### src/rtl/pipe_stage_skid_if.sv
// Handshake bundle for pipe_stage_skid: upstream beat, downstream beat,
// flush and the stage's observable status (occupancy doubles as FSM state).
//
// Valid/ready contract, both sides: a beat transfers on a rising edge where
// valid and ready are both 1. A producer holding valid=1 keeps its payload
// stable until the transfer; ready may change freely and never depends
// combinationally on valid. On the downstream side out_valid/out_data/out_ctrl
// are registered; on the upstream side in_ready is registered.
interface pipe_stage_skid_if #(
  parameter int DATA_W = 32,
  parameter int CTRL_W = 16,
  parameter int CNT_W  = 16
);
  logic              flush;
  logic              in_valid;
  logic              in_ready;
  logic [DATA_W-1:0] in_data;
  logic [CTRL_W-1:0] in_ctrl;
  logic              out_valid;
  logic              out_ready;
  logic [DATA_W-1:0] out_data;
  logic [CTRL_W-1:0] out_ctrl;
  logic [1:0]        occupancy;
  logic [CNT_W-1:0]  stall_cnt;

  // Driving side: upstream producer, downstream consumer and flush source.
  modport master (
    output flush, in_valid, in_data, in_ctrl, out_ready,
    input  in_ready, out_valid, out_data, out_ctrl, occupancy, stall_cnt
  );

  // The stage itself.
  modport slave (
    input  flush, in_valid, in_data, in_ctrl, out_ready,
    output in_ready, out_valid, out_data, out_ctrl, occupancy, stall_cnt
  );
endinterface

### src/rtl/pipe_stage_skid.sv
// Generic pipeline stage register with a two-entry skid buffer.
// The main entry drives the outputs; the skid entry catches the one beat that
// may arrive in the cycle in_ready falls, so in_ready can come from a flop.
// Empty entries are always all-zero, which makes bubbles carry zero control.
module pipe_stage_skid #(
  parameter int DATA_W = 32,
  parameter int CTRL_W = 16,
  parameter int CNT_W  = 16
) (
  input  logic               clk,
  input  logic               rst,
  pipe_stage_skid_if.slave   bus
);

  // Occupancy encoding doubles as the state; it is exported on bus.occupancy.
  typedef enum logic [1:0] {
    ST_EMPTY = 2'd0,
    ST_ONE   = 2'd1,
    ST_FULL  = 2'd2
  } state_e;

  localparam logic [CNT_W-1:0] STALL_MAX = '1;
  localparam logic [CNT_W-1:0] STALL_INC = {{(CNT_W-1){1'b0}}, 1'b1};

  state_e            state_q, state_d;
  logic [DATA_W-1:0] main_data_q, main_data_d;
  logic [CTRL_W-1:0] main_ctrl_q, main_ctrl_d;
  logic              main_vld_q, main_vld_d;
  logic [DATA_W-1:0] skid_data_q, skid_data_d;
  logic [CTRL_W-1:0] skid_ctrl_q, skid_ctrl_d;
  logic              skid_vld_q, skid_vld_d;
  logic              in_ready_q, in_ready_d;
  logic [CNT_W-1:0]  stall_q, stall_d;

  logic accept;
  logic take;

  // A beat offered during flush is refused even when in_ready is high.
  assign accept = bus.in_valid & in_ready_q & ~bus.flush;
  assign take   = main_vld_q & bus.out_ready;

  // Next-state: FSM transition, entry moves/clears, registered in_ready, stall count.
  always_comb begin
    state_d     = state_q;
    main_data_d = main_data_q;
    main_ctrl_d = main_ctrl_q;
    main_vld_d  = main_vld_q;
    skid_data_d = skid_data_q;
    skid_ctrl_d = skid_ctrl_q;
    skid_vld_d  = skid_vld_q;
    stall_d     = stall_q;

    case (state_q)
      ST_EMPTY: begin
        if (accept) begin
          state_d     = ST_ONE;
          main_data_d = bus.in_data;
          main_ctrl_d = bus.in_ctrl;
          main_vld_d  = 1'b1;
        end
      end
      ST_ONE: begin
        if (accept && take) begin
          // Pass-through: the outgoing beat is replaced in the same edge.
          main_data_d = bus.in_data;
          main_ctrl_d = bus.in_ctrl;
          main_vld_d  = 1'b1;
        end else if (accept) begin
          state_d     = ST_FULL;
          skid_data_d = bus.in_data;
          skid_ctrl_d = bus.in_ctrl;
          skid_vld_d  = 1'b1;
        end else if (take) begin
          state_d     = ST_EMPTY;
          main_data_d = '0;
          main_ctrl_d = '0;
          main_vld_d  = 1'b0;
        end
      end
      ST_FULL: begin
        // in_ready is low here, so only a take can move the state.
        if (take) begin
          state_d     = ST_ONE;
          main_data_d = skid_data_q;
          main_ctrl_d = skid_ctrl_q;
          main_vld_d  = 1'b1;
          skid_data_d = '0;
          skid_ctrl_d = '0;
          skid_vld_d  = 1'b0;
        end
      end
      default: begin
        // Unreachable encoding: recover to a clean empty stage.
        state_d     = ST_EMPTY;
        main_data_d = '0;
        main_ctrl_d = '0;
        main_vld_d  = 1'b0;
        skid_data_d = '0;
        skid_ctrl_d = '0;
        skid_vld_d  = 1'b0;
      end
    endcase

    // Flush overrides everything; a take in this cycle has already been
    // sampled downstream, so discarding the main entry loses nothing.
    if (bus.flush) begin
      state_d     = ST_EMPTY;
      main_data_d = '0;
      main_ctrl_d = '0;
      main_vld_d  = 1'b0;
      skid_data_d = '0;
      skid_ctrl_d = '0;
      skid_vld_d  = 1'b0;
    end

    // Ready for the next cycle exactly when the stage will not be full.
    in_ready_d = (state_d != ST_FULL);

    // Saturating stall counter; flush does not clear it.
    if (main_vld_q && !bus.out_ready && (stall_q != STALL_MAX)) begin
      stall_d = stall_q + STALL_INC;
    end
  end

  // State registers with asynchronous active-low reset.
  always_ff @(posedge clk or negedge rst) begin
    if (!rst) begin
      state_q     <= ST_EMPTY;
      main_data_q <= '0;
      main_ctrl_q <= '0;
      main_vld_q  <= 1'b0;
      skid_data_q <= '0;
      skid_ctrl_q <= '0;
      skid_vld_q  <= 1'b0;
      in_ready_q  <= 1'b1;
      stall_q     <= '0;
    end else begin
      state_q     <= state_d;
      main_data_q <= main_data_d;
      main_ctrl_q <= main_ctrl_d;
      main_vld_q  <= main_vld_d;
      skid_data_q <= skid_data_d;
      skid_ctrl_q <= skid_ctrl_d;
      skid_vld_q  <= skid_vld_d;
      in_ready_q  <= in_ready_d;
      stall_q     <= stall_d;
    end
  end

  // All outputs come straight from flops.
  assign bus.in_ready  = in_ready_q;
  assign bus.out_valid = main_vld_q;
  assign bus.out_data  = main_data_q;
  assign bus.out_ctrl  = main_ctrl_q;
  assign bus.occupancy = state_q;
  assign bus.stall_cnt = stall_q;

endmodule

### src/flat_wrapper.sv
// flat-port wrapper written by rule: the top's interface ports become plain ports
module pipe_stage_skid_flat 
#(
  parameter int DATA_W = 32,
  parameter int CTRL_W = 16,
  parameter int CNT_W  = 16
)
  (clk, rst, bus_flush, bus_in_valid, bus_in_data, bus_in_ctrl, bus_out_ready, bus_in_ready, bus_out_valid, bus_out_data, bus_out_ctrl, bus_occupancy, bus_stall_cnt);
  pipe_stage_skid_if #(.DATA_W(DATA_W), .CTRL_W(CTRL_W), .CNT_W(CNT_W)) bus_i ();
  input  logic clk;
  input  logic rst;
  input wire logic [$bits(bus_i.flush)-1:0] bus_flush;
  input wire logic [$bits(bus_i.in_valid)-1:0] bus_in_valid;
  input wire logic [$bits(bus_i.in_data)-1:0] bus_in_data;
  input wire logic [$bits(bus_i.in_ctrl)-1:0] bus_in_ctrl;
  input wire logic [$bits(bus_i.out_ready)-1:0] bus_out_ready;
  output wire logic [$bits(bus_i.in_ready)-1:0] bus_in_ready;
  output wire logic [$bits(bus_i.out_valid)-1:0] bus_out_valid;
  output wire logic [$bits(bus_i.out_data)-1:0] bus_out_data;
  output wire logic [$bits(bus_i.out_ctrl)-1:0] bus_out_ctrl;
  output wire logic [$bits(bus_i.occupancy)-1:0] bus_occupancy;
  output wire logic [$bits(bus_i.stall_cnt)-1:0] bus_stall_cnt;
  assign bus_i.flush = bus_flush;
  assign bus_i.in_valid = bus_in_valid;
  assign bus_i.in_data = bus_in_data;
  assign bus_i.in_ctrl = bus_in_ctrl;
  assign bus_i.out_ready = bus_out_ready;
  assign bus_in_ready = bus_i.in_ready;
  assign bus_out_valid = bus_i.out_valid;
  assign bus_out_data = bus_i.out_data;
  assign bus_out_ctrl = bus_i.out_ctrl;
  assign bus_occupancy = bus_i.occupancy;
  assign bus_stall_cnt = bus_i.stall_cnt;
  pipe_stage_skid #(.DATA_W(DATA_W), .CTRL_W(CTRL_W), .CNT_W(CNT_W)) u_core (.clk(clk), .rst(rst), .bus(bus_i));
endmodule
### config.mk
export PLATFORM = ihp-sg13g2
export DESIGN_NAME = pipe_stage_skid_flat
export DESIGN_NICKNAME = d
export VERILOG_FILES = /design/src/rtl/pipe_stage_skid_if.sv /design/src/rtl/pipe_stage_skid.sv /design/src/flat_wrapper.sv
export SDC_FILE = /design/constraint.sdc
export NUM_CORES = 1
export LEC_CHECK = 0
export ABC_AREA = 1
export BUFFER_PORTS_ARGS = -buffer_cell sg13g2_buf_2
export CORE_MARGIN = 20
export CORE_UTILIZATION = 59
export CTS_CLUSTER_DIAMETER = 80
export DETAILED_ROUTE_END_ITERATION = 10
export PLACE_DENSITY = 0.95
export SLEW_MARGIN = 20
export SYNTH_ARGS = -nofsm -noshare
export SYNTH_HDL_FRONTEND = slang
export SYNTH_SLANG_ARGS = --single-unit
export TNS_END_PERCENT = 5
### constraint.sdc
create_clock -name clk -period 3 [get_ports clk]
set_clock_uncertainty 0.1 [all_clocks]
set_input_delay 0.45 -clock clk [delete_from_list [all_inputs] [get_ports clk]]
set_output_delay 0.45 -clock clk [all_outputs]
set_load 0.1 [all_outputs]
==> results of run 1 <==
-- placed cells by master (no fill, tap or decap), drive strengths merged --
master / n
a21oi: 5
or2: 1
nor3: 8
a22oi: 48
nand4: 2
nor2: 9
xor2: 3
nor2b: 2
nand3: 66
buf: 240
nand2: 91
inv: 78
dfrbpq: 116
o21ai: 104
xnor2: 3
-- cell families after synthesis --
logic type,after synthesis,share of synthesized area
simple gates,179,0.162
compound gates,157,0.158
flops,116,0.596
buf+inv,108,0.0739
xor+xnor,6,0.00914
-- layout make-up --
class / count / area (um2)
sequential: 116 / 5680
multi-input combinational: 342 / 3150
clock inverter: 12 / 65.3
timing repair buffer: 191 / 1610
clock buffer: 49 / 856
fill: 609 / 3610
inverter: 66 / 359
-- flip-flops by register name, summed over array words and instances, names as in the netlist --
register and count:
u_core.bus.occupancy 2, u_core.skid_ctrl_q 16, u_core.bus.stall_cnt 16, u_core.bus.out_valid 1, u_core.bus.out_data 32, u_core.skid_data_q 32
u_core.bus.out_ctrl 16, u_core.bus.in_ready 1
-- where the power goes --
part           total, mW  internal (mW)  switching [mW]
Combinational       1.03          0.215           0.814
Clock               1.28          0.802           0.476
Sequential          2.45           2.36          0.0893
-- worst paths after layout --
check	from	end	slack, ns	depth (start not counted)
max	u_core.bus.stall_cnt[0]	u_core.bus.stall_cnt[0]	0.70	11
min in group asynchronous	rst	u_core.bus.out_data[7]	0.15	1
max in group asynchronous	rst	u_core.bus.out_ctrl[5]	1.87	4
max reg2reg	u_core.bus.stall_cnt[0]	u_core.bus.stall_cnt[0]	0.70	11
min	bus_in_data[2]	u_core.skid_data_q[2]	0.10	3
min reg2reg	u_core.bus.out_data[29]	u_core.bus.out_data[29]	0.19	2
-- worst min-delay path: cells and delay by family --
family / cells / cell delay (ns)
buffers and inverters: 1 / 0.06
and+or+nand+nor: 1 / 0.04
AOI/OAI and AO/OA: 1 / 0.04
-- metal layers --
metal / GRT usage / vias up
Metal3: 0.145 / 268
Metal2: 0.277 / 2265
Metal5: 0 / -
Metal4: 0.00128 / 0
Metal1: - / 2426
==> metrics.yaml, run 1 <==
status: "finished with violations"
violations: "fanout limit"
drc_errors: 0
synth_top_area_share: 0.596
io_buffers: 120
setup_slack_ns: 0.705
routed_via_density: 6.39
cts_root_buf: "buf_4"
p_leak_nw: 311
first_pass_iters: 5
synth_area_leaders: "dfrbpq_1 (60%), o21ai_1 (9.9%), nand3_1 (6.3%)"
worstPathMaxFanout: 8
synth_cells: 566
final_area_um2: 11700
syn_nets: 619
cts_made_buffers: 49
endpoint_kind: "flop"
h-tree-depth: 5
path_clk_slew_ns: 0.04
taps: 0
min_period_ns: 2.30
area_growth_pct: 22.9
top_layer_used: "Metal4"
critPathArrivalTime_ns: 2.50
drt-wirelength-per-cell_um: 27.1
post_cts.repair.setup_buffers: 0
synth_warnings: 1
dr_wl_metal3_um: 8520
ys_types: 19
synthTopCellsByCount: "dfrbpq_1 (116), o21ai_1 (104), nand2_1 (69), inv_1 (66), nand3_1 (66)"
start_kind: "flop"
hold_viol: 0
crit_top_cell: "nand2_2"
post-synth-top-count-cell: "dfrbpq_1"
dpl.cell_count: 715
ioPinCount: 121
routabilityCongestion: 0.542
final_nets: 819
synth_area_um2: 9530
stdcell_count: 776
synth-main-ff-cell: "dfrbpq_1"
setup_viol: 0
path_buf_inv: 1
required_ns: 3.21
metal4WireLength_um: 1260
cts.sinks: 116
slowest_delay_ns: 0.26
max_freq_ghz: 0.436
rows: 32
crit_path_top_delay_cell: "nand3_1"
place_area_um2: 10800
grt_max_degree: 17
yosys.area.top_type: "dfrbpq_1"
grt_pass1_wl_um: 32900
path_class: "reg -> reg"
crit_family: "simple AND/OR/NAND/NOR gates"
synth.avg_cell_area_um2: 16.8
start_util: 0.622
dp_slack_ns: 0.791
irDropWorstVdd_mv: 6.38
post-route-util: 0.764
hp-class: "in -> reg"
core-area_um2: 15300
final.setup.tns_ns: 0
tritoncts: "built"
die_w_um: 167
ys_ff_latch: 116
antenna_found_initial: 0
synth-seq-area-share: 0.596
finalPower_mw: 4.76
clock_latency_ns: 0.43
worst_hold_slack_ns: 0.101
drt_iter0_drc: 336
vias: 4959
cellPowerDensity_nw_per_um2: 406
grt_util_all_layers: 0.102
clock_path_buffers: 3
n_antenna_cell: 0
min_period_over_period: 0.765
ctsHoldBuffers: 0
routed_wl_um: 21100
cap_violations: 0
slew_violations: 0
maxSlewHeadroom: 0.810
grt_pass1_vias: 4718
cts_resized: 0
die-area_um2: 27900
die_y_um: 167
layout-drive-gt1-share: 0.251
drt-metal2-wl_um: 11300
fanout_violations: 1
gr-total-overflow: 0
tightest_slew_ns: 0.477
path_cells: "nand2_2 > nor3_2 > nand4_1 > nor3_2 > nand4_1 > nor3_2 > nand3_1 > nand2_2 > buf_1 > nand2_2 > nand2_2"
rsz0062_at_grt: "false"
hpwl_um: 15700
ant_nets: 0
(Power assumes the default switching activity.)
==> run 2, diff against run 1 <==
- ABC_AREA: 1 -> 0
- CORE_UTILIZATION: 59 -> 56
- PLACE_DENSITY: 0.95 -> 0.9
- clock period: 3 -> 2.34 ns (I/O delays scaled with it)
==> metrics.yaml, run 2 <==
yosys.area.top_type: "dfrbpq_1"
first_pass_iters: 4
antenna_found_initial: 0
core-area_um2: 18900
final_cell_mix: "buf_2 (129), dfrbpq_1 (116), mux2_1 (101)"
die_y_um: 179
drt-wirelength-per-cell_um: 30.9
routed_via_density: 6.80
metal4WireLength_um: 1160
cellPowerDensity_nw_per_um2: 528
synth-seq-area-share: 0.522
start_kind: "flop"
crit_family: "buffers and inverters"
tritoncts: "built"
clock_latency_ns: 0.37
hold_viol: 0
routed_wl_um: 23300
grt_pass1_vias: 5214
max_freq_ghz: 0.562
synth-main-ff-cell: "dfrbpq_1"
n_antenna_cell: 0
grt_util_all_layers: 0.0985
stdcell_count: 752
synth_cells: 552
dp_slack_ns: 0.574
slew_violations: 0
worstPathMaxFanout: 8
ant_nets: 0
min_period_ns: 1.78
crit_path_top_delay_cell: "dfrbpq_1"
syn_nets: 605
gr-total-overflow: 0
irDropWorstVdd_mv: 9.13
area_growth_pct: 23.0
setup_viol: 0
grt_pass1_wl_um: 36100
layout-drive-gt1-share: 0.246
synthTopCellsByCount: "dfrbpq_1 (116), mux2_1 (101), nand3_1 (55), o21ai_1 (55), and2_1 (53)"
synth_warnings: 1
min_period_over_period: 0.760
required_ns: 2.48
ctsHoldBuffers: 0
path_clk_slew_ns: 0.02
h-tree-depth: 5
post_cts.repair.setup_buffers: 0
final.setup.tns_ns: 0
endpoint_kind: "flop"
clock_path_buffers: 3
hp-class: "in -> reg"
critPathArrivalTime_ns: 1.92
synth_top_area_share: 0.522
start_util: 0.575
ys_types: 29
drc_errors: 0
rows: 36
vias: 5111
post-synth-top-count-cell: "dfrbpq_1"
die_w_um: 179
cts_root_buf: "buf_8"
hpwl_um: 17100
fanout_violations: 1
synth_area_um2: 10900
ys_ff_latch: 116
synth.avg_cell_area_um2: 19.7
drt_iter0_drc: 307
final_common_cell: "buf_2"
taps: 0
ioPinCount: 121
tightest_slew_ns: 0.407
rsz0062_at_grt: "false"
drt-metal2-wl_um: 12100
cts_made_buffers: 49
path_cells: "buf_1 > a21oi_1 > and2_1 > buf_1 > buf_1 > buf_1 > buf_1 > nand3_1 > o21ai_1"
crit_top_cell: "buf_1"
cap_violations: 0
dpl.cell_count: 691
slowest_delay_ns: 0.22
cts.sinks: 116
violations: "fanout limit"
routabilityCongestion: 0.569
die-area_um2: 32200
p_leak_nw: 471
maxSlewHeadroom: 0.838
synth_area_leaders: "dfrbpq_1 (52%), mux2_1 (17%), a22oi_1 (5.0%)"
io_buffers: 120
path_class: "reg -> reg"
grt_max_degree: 17
cts_resized: 0
status: "finished with violations"
setup_slack_ns: 0.561
dr_wl_metal3_um: 9960
path_buf_inv: 5
final_nets: 795
-- run 2: cell types whose count changed after synthesis, sizes merged, moves of 3 or more --
cell,before,now
mux2,0,101
nand2,91,8
inv,66,9
and2,0,54
o21ai,104,55
buf,42,53
nand3,66,55
a21oi,5,12
nand2b,0,3
-- run 2: logic make-up (layout without fill, tap and decap cells) --
kind of cell / count (synthesis) / after routing / share of synthesized area
buffers and inverters: 62 / 262 / 0.0692
muxes: 101 / 101 / 0.168
DFF: 116 / 116 / 0.522
xor gates and xnor gates: 4 / 4 / 0.00533
and+or+nand+nor: 150 / 150 / 0.127
AOI/OAI and AO/OA: 119 / 119 / 0.108
-- run 2: worst reg2reg max path, stage delays in order, from the launching register on --
cell	delay [ns]
dfrbpq_1	0.22
buf_1	0.15
a21oi_1	0.09
and2_1	0.11
buf_1	0.17
buf_1	0.22
buf_1	0.19
buf_1	0.20
nand3_1	0.12
o21ai_1	0.06
-- run 2: metal layers --
metal / vias up / GRT usage / share of wire
Metal5: - / 0 / 0.00086
Metal3: 214 / 0.145 / 0.43
Metal1: 2464 / - / -
Metal4: 2 / 0.00512 / 0.050
Metal2: 2431 / 0.257 / 0.52
-- run 2: power by group --
group	internal [mW]	switching [mW]
sequential	2.96	0.0993
combinational	0.320	0.866
clock	2.04	0.788
-- run 2: worst paths after layout --
check	from	endpoint	slack [ns]	cells past startpoint
min in group asynchronous	rst	u_core.skid_data_q[25]	0.12	1
max in group asynchronous	rst	u_core.skid_data_q[16]	1.37	4
setup / recovery	u_core.bus.occupancy[1]	u_core.bus.out_data[25]	0.56	9
hold / removal	bus_flush	u_core.bus.occupancy[0]	0.06	2
hold reg to reg	u_core.bus.out_data[24]	u_core.bus.out_data[24]	0.19	2
setup reg to reg	u_core.bus.occupancy[1]	u_core.bus.out_data[25]	0.56	9
-- run 2: cell type report --
type | count | area, um2
sequential | 116 | 5680
clock buffer | 49 | 1500
clock inverter | 12 | 65.3
fill | 770 | 5540
inverter | 9 | 49.0
timing repair buffer | 192 | 1640
multi-input combinational | 374 | 4450
-- run 2: metrics by stage --
stage | utilization | hold WS, ns | power [mW] | area, um2
6_report | 0.707 | 0.0570 | 7.07 | 13400
4_1_cts | 0.707 | 0.0414 | 7.09 | 13400
3_5_place_dp | 0.625 | 0.183 | 4.25 | 11800
5_1_grt | 0.707 | 0.0157 | 7.26 | 13400
3_3_place_gp | 0.625 | 0.177 | 4.21 | 11800
2_1_floorplan | - | 0.199 | 3.98 | 10900
==> run 3, diff against run 2 <==
- clock period: 2.34 -> 1.7 ns (I/O delays scaled with it)
==> metrics.yaml, run 3 (same netlist as run 2, synthesis figures left out) <==
tritoncts: "built"
slew_violations: 0
status: "finished with violations"
fanout_violations: 1
cts.sinks: 116
path_clk_slew_ns: 0.02
final_common_cell: "buf_2"
path_class: "in -> reg"
rsz0062_at_grt: "false"
p_sw_mw: 2.40
drt_iter0_drc: 270
gr-total-overflow: 0
h-tree-depth: 5
grt_util_all_layers: 0.0973
die_w_um: 179
maxSlewHeadroom: 0.886
fillers: 757
n_antenna_cell: 0
ioPinCount: 121
routabilityCongestion: 0.563
violations: "fanout limit"
hold_viol: 0
swShare: 0.247
cellPowerDensity_nw_per_um2: 721
taps: 0
start_util: 0.575
cts_resized: 0
r2r_setup_slack_ns: 0.14
slowest_delay_ns: 0.37
worstPathMaxFanout: 8
crit_family: "buffers and inverters"
final_cell_mix: "buf_2 (129), dfrbpq_1 (116), mux2_1 (101)"
max_freq_ghz: 0.637
clock_path_buffers: 3
min_period_over_period: 0.924
tightest_slew_ns: 0.285
die-area_um2: 32200
cap_violations: 0
grt_max_degree: 17
path_cells: "dlygate4sd3_1 > buf_2 > a21oi_1 > and2_1 > a21o_1 > buf_4 > buf_1 > o21ai_1"
routed_via_density: 6.64
ant_nets: 0
core-area_um2: 18900
vias: 5077
irDropWorstVdd_mv: 14.8
r2r-start: "u_core.bus.occupancy[1]"
ctsHoldBuffers: 1
crit_start: "bus_flush"
min_period_ns: 1.57
hold_start: "bus_in_data[10]"
cts_made_buffers: 49
r2r-end: "u_core.skid_data_q[1]"
combPwrFrac: 0.169
cts_root_buf: "buf_8"
critPathArrivalTime_ns: 1.70
post_cts.repair.setup_buffers: 0
reg2regPathDepth: 6
endpoint_kind: "flop"
grt_pass1_vias: 5164
hp-class: "in -> reg"
layout-drive-gt1-share: 0.242
routed_wl_um: 23500
final_nets: 808
die_y_um: 179
crit_path_top_delay_cell: "dlygate4sd3_1"
finalPower_mw: 9.72
p_clk_frac: 0.399
p_leak_nw: 467
grt_pass1_wl_um: 35600
cp.depth: 8
setup_viol: 0
drt-wirelength-per-cell_um: 30.7
drc_errors: 0
first_pass_iters: 5
clock_latency_ns: 0.37
crit_end: "u_core.bus.out_data[30]"
area_growth_pct: 23.9
final.setup.tns_ns: 0
path_buf_inv: 4
start_kind: "input pin"
hpwl_um: 17600
io_buffers: 120
seqPwrFrac: 0.432
antenna_found_initial: 0
post-route-util: 0.712
place_area_um2: 11900
rows: 36
final_area_um2: 13500
required_ns: 1.83
p_int_mw: 7.32
run 3: area by class of cell:
| type | count | area (um2) | share of cell area |
|---|---|---|---|
| timing repair buffer | 205 | 1740 | 0.129 |
| clock buffer | 49 | 1500 | 0.111 |
| multi-input combinational | 374 | 4450 | 0.330 |
| clock inverter | 12 | 65.3 | 0.00484 |
| inverter | 9 | 49.0 | 0.00363 |
| sequential | 116 | 5680 | 0.421 |
run 3: how the worst min path moves through the flow:
| stage | end | slack, ns | cells past startpoint |
|---|---|---|---|
| floorplan | u_core.skid_ctrl_q[0] | 0.20 | 1 |
| global placement | u_core.bus.out_data[6] | 0.18 | 2 |
| CTS | u_core.bus.out_ctrl[12] | 0.01 | 3 |
| global route | u_core.bus.out_ctrl[12] | 0.02 | 3 |
| finish | u_core.bus.out_data[10] | 0.03 | 3 |
| detailed placement | u_core.bus.out_data[26] | 0.18 | 2 |
run 3: power groups by stage:
| stage | clock [mW] | sequential [mW] | combinational (mW) |
|---|---|---|---|
| 2_1_floorplan | 0 | 4.91 | 0.563 |
| 3_3_place_gp | 0 | 4.21 | 1.59 |
| 3_5_place_dp | 0 | 4.22 | 1.62 |
| 4_1_cts | 3.90 | 4.20 | 1.64 |
| 5_1_grt | 4.04 | 4.22 | 1.71 |
| 6_report | 3.88 | 4.20 | 1.64 |
run 3: stage by stage:
step                      cells  setup WS [ns]  hold WS [ns]
final                       765          0.130        0.0309
after global routing        765         0.0667        0.0175
after CTS                   765          0.158        0.0132
after detailed placement    703          0.155         0.179
after global placement      703          0.205         0.177
after floorplan             552          0.133         0.199
run 3: worst register-to-register path: stages (launching register included):
cell and delay, ns:
dfrbpq_1 0.25, buf_1 0.22, a21oi_1 0.07, o21ai_1 0.16
buf_1 0.19, buf_1 0.25, mux2_1 0.22
run 3: per-layer routing:
metal | routed length [um] | GRT usage | vias up
Metal4 | 1270 | 0.00512 | 0
Metal5 | 0 | 0 | -
Metal2 | 12200 | 0.250 | 2364
Metal1 | - | - | 2497
Metal3 | 9980 | 0.147 | 216
